### config.mk
export PLATFORM = asap7
export DESIGN_NAME = serial_adder
export DESIGN_NICKNAME = d
export VERILOG_FILES = /design/src/rtl/serial_adder_pkg.sv /design/src/rtl/serial_adder_one_bit_adder.sv /design/src/rtl/serial_adder.sv
export SDC_FILE = /design/constraint.sdc
export NUM_CORES = 1
export LEC_CHECK = 0
export BUFFER_PORTS_ARGS = -buffer_cell BUFx2_ASAP7_75t_R
export CORE_MARGIN = 1.5
export CORE_UTILIZATION = 35
export CORNER = TC
export DETAILED_ROUTE_END_ITERATION = 16
export PLACE_DENSITY = 0.54
export SLEW_MARGIN = 10
export SYNTH_ARGS = -nofsm -noshare
export SYNTH_HDL_FRONTEND = slang
export SYNTH_SLANG_ARGS = --single-unit
### constraint.sdc
# times in ps, capacitances in fF
create_clock -name clk -period 320 [get_ports clk]
set_input_delay 32 -clock clk [delete_from_list [all_inputs] [get_ports clk]]
set_output_delay 32 -clock clk [all_outputs]
set_load 10 [all_outputs]
### src/rtl/serial_adder_pkg.sv
// Shared types and defaults for the bit-serial adder/subtractor.
// FSM encodings are fixed so waveforms match across tools.
package serial_adder_pkg;

  localparam int WIDTH_DEF = 8;

  typedef enum logic [1:0] {
    IDLE = 2'd0,
    RUN  = 2'd1,
    DONE = 2'd2
  } state_t;

endpackage

### src/rtl/serial_adder_one_bit_adder.sv
// Single full-adder cell: the only arithmetic in the serial datapath.
// Pure combinational; carry is registered by the parent.
module one_bit_adder (
  input  logic a,
  input  logic b,
  input  logic c_in,
  output logic sum,
  output logic c_out
);

  assign sum   = a ^ b ^ c_in;
  assign c_out = (a & b) | (c_in & (a ^ b));

endmodule

### src/rtl/serial_adder.sv
// Bit-serial adder/subtractor, LSB first, one full-adder cell.
// start/busy/done handshake; WIDTH+1 edges per operation.
module serial_adder
  import serial_adder_pkg::*;
#(
  parameter int WIDTH = WIDTH_DEF
) (
  input  logic             clk,
  input  logic             rst_n,
  input  logic             start,
  input  logic             sub,
  input  logic [WIDTH-1:0] a,
  input  logic [WIDTH-1:0] b,
  input  logic             c_in,
  output logic             busy,
  output logic             done,
  output logic [WIDTH-1:0] sum,
  output logic             c_out,
  output logic             overflow
);

  localparam int CW = (WIDTH > 1) ? $clog2(WIDTH) : 1;
  localparam logic [CW-1:0] LAST = CW'(WIDTH - 1);

  state_t state, nxt;

  logic [CW-1:0]    idx;
  logic [WIDTH-1:0] a_sr;
  logic [WIDTH-1:0] b_sr;
  logic [WIDTH-1:0] res_sr;
  logic [WIDTH-1:0] res_nxt;
  logic             cy;
  logic             fs;
  logic             fc;
  logic             accept;
  logic             last;

  one_bit_adder u_fa (
    .a     (a_sr[0]),
    .b     (b_sr[0]),
    .c_in  (cy),
    .sum   (fs),
    .c_out (fc)
  );

  assign accept  = start && (state != RUN);
  assign last    = (state == RUN) && (idx == LAST);
  assign res_nxt = {fs, res_sr[WIDTH-1:1]};

  assign busy = (state == RUN);
  assign done = (state == DONE);

  always_ff @(posedge clk or negedge rst_n) begin
    if (!rst_n) begin
      state <= IDLE;
    end else begin
      state <= nxt;
    end
  end

  always_comb begin
    nxt = state;
    unique case (state)
      IDLE: if (start) nxt = RUN;
      RUN:  if (idx == LAST) nxt = DONE;
      DONE: nxt = start ? RUN : IDLE;
      default: nxt = IDLE;
    endcase
  end

  always_ff @(posedge clk or negedge rst_n) begin
    if (!rst_n) begin
      idx      <= '0;
      a_sr     <= '0;
      b_sr     <= '0;
      res_sr   <= '0;
      cy       <= 1'b0;
      sum      <= '0;
      c_out    <= 1'b0;
      overflow <= 1'b0;
    end else if (accept) begin
      // subtract is a + ~b + 1
      idx  <= '0;
      a_sr <= a;
      b_sr <= sub ? ~b : b;
      cy   <= sub ? 1'b1 : c_in;
    end else if (state == RUN) begin
      a_sr   <= a_sr >> 1;
      b_sr   <= b_sr >> 1;
      res_sr <= res_nxt;
      cy     <= fc;
      if (!last) begin
        idx <= idx + 1'b1;
      end
      // cy here is the carry into the MSB
      if (last) begin
        sum      <= res_nxt;
        c_out    <= fc;
        overflow <= cy ^ fc;
      end
    end
  end

endmodule
==> results.yml, run 1 <==
synth:
  ys_ff_latch: 39
  synth_adder_area_share: 0.00673
  yosys.area_share.simple: 0.137
  netlist_top_cells_count: "DFFASRHQNx1 (39), INVx1 (26), AOI21x1 (15)"
  ys_types: 31
  synth_area_leaders: "DFFASRHQNx1 (49%), AOI21x1 (5.8%), XNOR2x2 (4.2%), INVx1 (3.8%), OA21x2 (3.7%)"
  synth_area_per_cell_um2: 0.158
  synth-async-reset-ratio: 1.00
  synth_comb_area_leader: "compound AO/OA/AOI/OAI gates"
  synth_most_common_cell: "DFFASRHQNx1"
  synth-xor-area-share: 0.0476
  ys.flop_type: "DFFASRHQNx1"
  yosysSeqAreaShare: 0.488
  syn_area_um2: 30.3
  syn-instance-count: 192
  synth_compound_area_frac: 0.234
  synth_warnings: 1
  synth_area_leader_cell: "DFFASRHQNx1"
  synth_top_area_frac: 0.488
cts:
  htreeDepth: 2
  clkLatencyLatePin_ps: 53
  clock-sinks: 39
  cts_tree: "done"
  numCtsBuffers: 5
  clkTransAtPathRegs_ps: 34
  cts_root_buf: "BUFx2"
  cts_setup_buffers: 0
  clk_path_buf_depth: 2
  holdBufCountCts: 0
  cts_resized: 0
grt:
  grt_max_degree: 40
  grt_pass1_vias: 1889
  grt_overflow: 0
  track_usage: 0.0461
  grt_first_pass_wirelength_um: 896
pwr:
  p_per_area_nw_per_um2: 21700
  switching_share: 0.434
  leakagePower_nw: 21.7
  clkPwrFrac: 0.102
  seqPwrFrac: 0.383
  intPower_mw: 0.448
  switchingPower_mw: 0.344
  peakVddDrop_mv: 4.77
  p_comb_frac: 0.516
placed_design:
  port_buffers: 32
  place_hpwl_um: 377
  placed_area_um2: 35.7
  pre_cts_ws_ps: 70.2
  gp_congestion: 0.501
timing:
  finalSetupTns_ps: 0
  worstMarginPinSlew_ps: 174
  fin_skew_ps: 4.81
  slew_viol_final: 0
  rsz0062_at_grt: "no"
  fmax_mhz: 3730
  hold_viol_final: 0
  min_period_ps: 268
  post-route-period-util: 0.838
  max_slew_margin: 0.455
  setup-violations-final: 0
  setup_ws_ps: 51.7
finish:
  num-nets-final: 284
  n_antenna_cell: 0
  multi_input_area_um2: 12.9
  syn_to_final_growth_pct: 20.2
  fillerInstances: 464
  final_area_um2: 36.5
  ff_latch_area_um2: 14.8
  drive_gt1_frac: 0.312
setup_path:
  cp.required_ps: 288
  path_cells: "INVx1 > NAND2x2 > INVx1 > BUFx2"
  cp_slowest_cell: "DFFASRHQNx1"
  cp-start-kind: "register"
  r2r_slack_ps: 66
  slowest_delay_ps: 65
  r2r_cells: 4
  path_max_fanout: 11
  end_kind: "output port"
  cpMostUsedCell: "INVx1"
  path_class: "reg -> out"
  path_buf_inv: 3
  regToRegStartpoint: "idx[1]"
  r2r-end: "sum[4]"
  crit_family: "buffers and inverters"
  worst_ep_arrival_time_ps: 236
min_path:
  min_path_type: "in -> async"
routing:
  drc: 0
  num_vias: 2004
  viasPerCell: 6.05
  post_drt_wl_per_cell_um: 1.64
  drt_iter0_drc: 40
  antenna_left: 0
  routed_wl_um: 543
  drt-pass1-iter-count: 4
floorplanning:
  num_rows: 34
  initial_core_util: 0.356
  io-pin-count: 33
  dieHeight_um: 12.3
  die_x_um: 12.3
  core_area_um2: 85.3
  dieArea_um2: 151
outcome:
  run_status: "finished, final reports clean"
flow_run:
  cap_violations: 0
how the worst max path moves through the flow:
stage | cells after the start | slack [ps] | from | to
floorplan | 5 | 88 | state[0] | state[0]
global placement | 4 | 74 | idx[1] | sum[0]
detailed placement | 4 | 70 | idx[1] | sum[4]
CTS | 4 | 47 | state[0] | busy
global route | 4 | 38 | state[0] | busy
finish | 4 | 52 | state[0] | busy
placed cells by master, fill, tap and decap left out, types with 7 or more instances in the layout:
cell,n
BUFx2,40
DFFASRHQNx1,39
INVx1,26
XNOR2x2,8
AOI21x1,15
AO22x1,7
AND4x1,9
AND2x2,7
TIEHIx1,39
AND3x1,8
BUFx3,8
AO221x1,7
OAI22x1,7
OA21x2,11
NOR2x1,8
routing by layer:
layer,routed length [um],vias to the layer above,GRT usage
M7,0,-,0
M6,0,0,0
M5,27,0,0.0213
M4,38,27,0.0161
M3,256,76,0.0836
M2,221,1144,0.106
M1,-,757,-
sequential cells by signal, summed over array words and instances, names as in the netlist:
signal    count
sum           8
state         2
c_out         1
b_sr          8
cy            1
res_sr        7
idx           3
a_sr          8
overflow      1
cell type report:
type                            count  area share
Clock buffer                        8      0.0196
Inverter                           27      0.0352
Multi-Input combinational cell    109       0.353
Sequential cell                    39       0.405
Tap cell                           68      0.0544
Tie cell                           39      0.0468
Timing Repair Buffer               41      0.0852
metrics by stage:
step / hold WS [ps] / total power [mW] / util / std cells
after floorplan: 10.8 / 0.662 / - / 230
after global placement: 55.0 / 0.720 / 0.418 / 322
after detailed placement: 54.7 / 0.720 / 0.418 / 322
after CTS: 1.23 / 0.799 / 0.427 / 330
after global routing: 3.88 / 0.825 / 0.428 / 331
final: 5.40 / 0.793 / 0.428 / 331
kinds of logic (layout without fill, tap and decap cells):
family | Yosys count | in the layout
compound gates | 55 | 55
xor+xnor | 9 | 9
fa+ha+maj | 1 | 1
buf+inv | 43 | 76
flops | 39 | 39
other cells | 1 | 39
simple gates | 44 | 44
worst register-to-register path, stage by stage, from the launching register on:
cell	delay, ps
DFFASRHQNx1	85
OR3x1	46
OR3x1	50
BUFx3	39
AOI21x1	17
power by group through the flow:
stage / Clock [mW] / Sequential (mW) / Combinational, mW
2_1_floorplan: 0 / 0.302 / 0.360
3_3_place_gp: 0 / 0.309 / 0.410
3_5_place_dp: 0 / 0.309 / 0.411
4_1_cts: 0.0823 / 0.304 / 0.412
5_1_grt: 0.0871 / 0.309 / 0.429
6_report: 0.0807 / 0.303 / 0.409
Power figures use the tool's default switching activity.
==> run 2: changes to the inputs <==
ABC_AREA = 1   (was default)
PLACE_DENSITY = 0.55   (was 0.54)
clock period = 235 ps   (was 320 ps; I/O delays follow)
==> results.yml, run 2 <==
timing:
  fmax_mhz: 4240
  setup-violations-final: 2
  fin_skew_ps: 5.28
  post-route-period-util: 1.00
  worstMarginPinSlew_ps: 176
  min_period_ps: 236
  setup_ws_ps: -0.625
  finalSetupTns_ps: -0.994
  slew_viol_final: 0
  rsz0062_at_grt: "yes"
  hold_viol_final: 0
  max_slew_margin: 0.449
setup_path:
  r2r_slack_ps: 2
  cp-start-kind: "register"
  worst_ep_arrival_time_ps: 212
  regToRegStartpoint: "state[1]"
  path_max_fanout: 3
  crit_end: "done"
  end_kind: "output port"
  startpoint: "state[1]"
  r2r-end: "b_sr[5]"
  cp.required_ps: 212
  path_class: "reg -> out"
  r2r_cells: 6
synth:
  syn-instance-count: 209
  synth_area_leaders: "DFFASRHQNx1 (44%), NAND2x1 (9.3%), OAI21x1 (8.3%), NAND3x2 (7.8%), NAND2x2 (7.3%)"
  synth_top_area_frac: 0.438
  ys.flop_type: "DFFASRHQNx1"
  synth_most_common_cell: "DFFASRHQNx1"
  synth_area_per_cell_um2: 0.161
  synth_warnings: 1
  syn_area_um2: 33.7
  yosysSeqAreaShare: 0.438
  ys_ff_latch: 39
  synth-async-reset-ratio: 1.00
  ys_types: 27
  netlist_top_cells_count: "DFFASRHQNx1 (39), NAND2x1 (36), INVx1 (31)"
  synth_area_leader_cell: "DFFASRHQNx1"
routing:
  drc: 0
  drt-pass1-iter-count: 3
  routed_wl_um: 546
  drt_iter0_drc: 44
  viasPerCell: 5.28
  antenna_left: 0
  num_vias: 1987
  post_drt_wl_per_cell_um: 1.45
finish:
  drive_gt1_frac: 0.379
  final_area_um2: 42.7
  n_antenna_cell: 0
  multi_input_area_um2: 16.2
  ff_latch_area_um2: 14.8
  syn_to_final_growth_pct: 26.4
  top_regs: "a_sr (8), b_sr (8), sum (8)"
  final_core_util: 0.462
  final_common_cell: "BUFx2"
  layout_common_cells: "BUFx2 (47), DFFASRHQNx1 (39), TIEHIx1 (39)"
  num-nets-final: 327
  fillerInstances: 496
pwr:
  power_mw: 1.18
  peakVddDrop_mv: 7.25
  p_per_area_nw_per_um2: 27600
  leakagePower_nw: 28.3
cts:
  clkTransAtPathRegs_ps: 37
  clock-sinks: 39
  cts_root_buf: "BUFx2"
  clkLatencyLatePin_ps: 54
  cts_tree: "done"
  clk_path_buf_depth: 2
  numCtsBuffers: 5
  htreeDepth: 2
grt:
  grt_first_pass_wirelength_um: 923
  grt_overflow: 0
  track_usage: 0.0431
  grt_pass1_vias: 1952
  grt_max_degree: 40
min_path:
  min_path_type: "in -> reg"
flow_run:
  cap_violations: 0
floorplanning:
  dieHeight_um: 12.8
  dieArea_um2: 164
  initial_core_util: 0.365
  die_x_um: 12.8
  io-pin-count: 33
  core_area_um2: 92.4
  num_rows: 35
placed_design:
  port_buffers: 32
  place_hpwl_um: 382
  placed_area_um2: 39.6
  pre_cts_ws_ps: 11.9
  gp_congestion: 0.490
outcome:
  violations: "negative setup slack"
  run_status: "finished, violations left"
-- run 2: power breakdown --
part / switching (mW) / internal, mW / leakage, nW / total (mW)
clock network: 0.0623 / 0.0542 / 0.887 / 0.117
registers: 0.0506 / 0.308 / 6.45 / 0.359
logic: 0.432 / 0.269 / 21.0 / 0.701
-- run 2: final cells by class --
| cell class | instances | share of cell area |
|---|---|---|
| Clock buffer | 8 | 0.0185 |
| Inverter | 34 | 0.0362 |
| Timing Repair Buffer | 61 | 0.131 |
| Tap cell | 70 | 0.0478 |
| Tie cell | 39 | 0.0400 |
| Multi-Input combinational cell | 125 | 0.380 |
| Sequential cell | 39 | 0.347 |
-- run 2: cells by family after synthesis --
family / count (synthesis) / synth area share
and+or+nand+nor: 77 / 0.299
buffers and inverters: 44 / 0.0838
DFF: 39 / 0.438
AOI/OAI and AO/OA: 38 / 0.129
xor gates and xnor gates: 9 / 0.0428
adders and majority gates: 1 / 0.00605
other: 1 / 0.00130
-- run 2: worst min-delay path by stage --
stage | startpoint | slack, ps | cells past startpoint | to
after floorplan | rst_n | 2 | 0 | a_sr[0]
after global placement | a[7] | 47 | 2 | a_sr[7]
after detailed placement | a[7] | 47 | 2 | a_sr[7]
after CTS | a[3] | 3 | 4 | a_sr[3]
after global routing | a[2] | 2 | 4 | a_sr[2]
final | a[5] | 5 | 4 | a_sr[5]
-- run 2: routing by layer --
layer,global-route usage,vias to the layer above,routed length (um)
M4,0.0169,17,35
M6,0,0,0
M2,0.0980,1123,230
M3,0.0834,66,263
M1,-,781,-
M5,0.0122,0,16
M7,0,-,0
-- run 2: what timing repair did --
item / CTS / global route
hold buffers: 11 / 0
resized for setup: 13 / 3
endpoints found under the setup margin: 2 / 14
gates cloned: 1 / 1
pin swaps: 1 / 3
hold endpoints to repair: 11 / 0
setup buffers: 5 / 1
-- run 2: per-stage QoR --
stage               hold slack, ps  instances
floorplan                     2.34        247
global placement              47.4        349
detailed placement            47.1        349
CTS                           2.59        374
global route                  1.52        376
finish                        4.71        376
-- run 2: critical path, cell delays in order (launching register included) --
cell	delay (ps)
DFFASRHQNx1	77
BUFx3	28
BUFx6f	18
NOR2x2	11
BUFx6f	23
==> run 3: changes to the inputs <==
PLACE_DENSITY = 0.56   (was 0.55)
SYNTH_HIERARCHICAL = 1   (was default)
SYNTH_MINIMUM_KEEP_SIZE = 0   (was default)
==> results.yml, run 3 <==
routing:
  post_drt_wl_per_cell_um: 1.33
  drt-pass1-iter-count: 2
  routed_wl_um: 516
  drc: 0
  wl_m4_um: 42
  antenna_left: 0
  drt-m2-wl_um: 233
  wl_m3_um: 226
  drt_iter0_drc: 33
  num_vias: 1967
  viasPerCell: 5.07
cts:
  htreeDepth: 2
  clkLatencyLatePin_ps: 54
  clock-sinks: 39
  numCtsBuffers: 5
  clk_path_buf_depth: 2
  clkTransAtPathRegs_ps: 34
  cts_root_buf: "BUFx2"
  cts_tree: "done"
synth:
  ys.flop_type: "DFFASRHQNx1"
  synth-async-reset-ratio: 1.00
  synth_area_leaders: "DFFASRHQNx1 (47%), NAND2x1 (15%), NAND3x1 (7.6%), OAI21x1 (6.3%), INVx1 (4.9%)"
  ys_ff_latch: 39
  synth_most_common_cell: "NAND2x1"
  synth_compound_area_frac: 0.110
  yosys.area_share.simple: 0.278
  netlist_top_cells_count: "NAND2x1 (54), DFFASRHQNx1 (39), INVx1 (35)"
  ys_types: 24
  synth_warnings: 33
  yosysSeqAreaShare: 0.469
  synth_area_leader_cell: "DFFASRHQNx1"
  synth_top_area_frac: 0.469
  synth_area_per_cell_um2: 0.148
  synth-xor-area-share: 0.0458
  syn_area_um2: 31.5
  syn-instance-count: 213
  synth_comb_area_leader: "simple AND/OR/NAND/NOR gates"
  synth_adder_area_share: 0.00648
floorplanning:
  num_rows: 34
  dieHeight_um: 12.5
  initial_core_util: 0.363
  die_x_um: 12.5
  dieArea_um2: 156
  core_area_um2: 86.8
  io-pin-count: 33
setup_path:
  path_class: "reg -> reg"
  cp.required_ps: 269
  end_kind: "register"
  cp-start-kind: "register"
  worst_ep_arrival_time_ps: 264
  path_max_fanout: 2
timing:
  setup-violations-final: 0
  fmax_mhz: 4350
  hold_viol_final: 5
  worstMarginPinSlew_ps: 174
  hold-worst-slack_ps: -1.23
  min_period_ps: 230
  max_slew_margin: 0.458
  fin_skew_ps: 5.03
  post-route-period-util: 0.979
  rsz0062_at_grt: "yes"
  slew_viol_final: 0
grt:
  grt_overflow: 0
  track_usage: 0.0441
  grt_first_pass_wirelength_um: 886
  grt_max_degree: 40
  grt_pass1_vias: 1955
finish:
  final_common_cell: "NAND2x1"
  top_regs: "a_sr (8), b_sr (8), sum (8)"
  drive_gt1_frac: 0.325
  n_antenna_cell: 0
  layout_common_cells: "NAND2x1 (52), BUFx2 (50), DFFASRHQNx1 (39), TIEHIx1 (39), INVx1 (32)"
  num-nets-final: 341
  final_core_util: 0.474
  syn_to_final_growth_pct: 30.5
outcome:
  run_status: "finished, violations left"
  violations: "negative hold slack"
pwr:
  p_comb_frac: 0.579
  clkPwrFrac: 0.104
  intPower_mw: 0.617
  switching_share: 0.451
  p_per_area_nw_per_um2: 27300
  switchingPower_mw: 0.508
  seqPwrFrac: 0.317
  power_mw: 1.12
  leakagePower_nw: 26.6
  peakVddDrop_mv: 6.88
placed_design:
  port_buffers: 32
  place_hpwl_um: 359
  gp_congestion: 0.512
flow_run:
  cap_violations: 0
min_path:
  min_path_type: "in -> async"
## run 3: changes by cell type in the layout (fill, tap and decap cells not counted), moves of 5 or more
cell	change
NAND2x1	+17
NAND2x2	-14
NAND3x1	+9
NAND3x2	-9
BUFx3	+8
OAI21x1	-7
NOR2x1	+5
## run 3: stage by stage
stage               cells  cell area, um2  hold slack, ps  setup WS [ps]  TNS (ps)
finish                388            41.1           -1.23           4.98         0
floorplan             251            33.2            2.34           4.24         0
detailed placement    352            37.6            46.8          -3.76     -3.76
CTS                   371            39.3           0.248          -1.38     -1.42
global placement      352            37.6            47.2           1.90         0
global route          388            41.1           -1.05          -2.83     -4.03
## run 3: worst paths after layout
path / depth (start not counted) / from / to / slack [ps]
worst max-delay path: 6 / cy / sum[7] / 5
worst min-delay path: 1 / rst_n / sum[6] / -1
worst max register to register: 6 / cy / sum[7] / 5
worst min register to register: 1 / res_sr[3] / sum[2] / 54
max in group asynchronous: 1 / rst_n / b_sr[4] / 202
min in group clk: 4 / a[2] / a_sr[2] / 1
## run 3: logic make-up after synthesis
family,count (synthesis)
AND/OR/NAND/NOR,84
buffers and inverters,48
flip-flops,39
AO/OA/AOI/OAI,31
XOR/XNOR,9
adder cells (fa/ha/maj),1
other,1
## run 3: power groups by stage
| stage | logic [mW] | clock network, mW | registers [mW] |
|---|---|---|---|
| floorplan | 0.500 | 0 | 0.354 |
| global placement | 0.573 | 0 | 0.362 |
| detailed placement | 0.575 | 0 | 0.363 |
| CTS | 0.589 | 0.119 | 0.357 |
| global route | 0.686 | 0.125 | 0.362 |
| finish | 0.650 | 0.117 | 0.357 |
## run 3: routing by layer
layer / part of all wire / global-route usage / vias to the layer above
M2: 0.45 / 0.102 / 1069
M5: 0.027 / 0.0131 / 0
M6: 0 / 0 / 0
M4: 0.081 / 0.0195 / 16
M1: - / - / 811
M7: 0 / 0 / -
M3: 0.44 / 0.0815 / 71
## run 3: layout make-up
| class | count | area (um2) |
|---|---|---|
| inverters | 40 | 1.97 |
| flip-flops and latches | 39 | 14.8 |
| fillers | 481 | 45.6 |
| repair buffers | 69 | 5.77 |
| clock buffers | 8 | 0.787 |
| multi-input cells | 125 | 14.1 |
| tie cells | 39 | 1.71 |
| well taps | 68 | 1.98 |
## run 3: critical path, stage by stage, from the launching register on
cell         delay, ps
DFFASRHQNx1         70
INVx2               16
FAx1                64
INVx3               14
AND3x4              30
NAND2x2              9
OAI21x1              8
## run 3: timing repair
item	CTS	global route
endpoints found under the setup margin	3	4
pin swaps	1	3
resized for setup	6	8
hold buffers	10	4
hold endpoints to repair	9	4
setup buffers	1	13
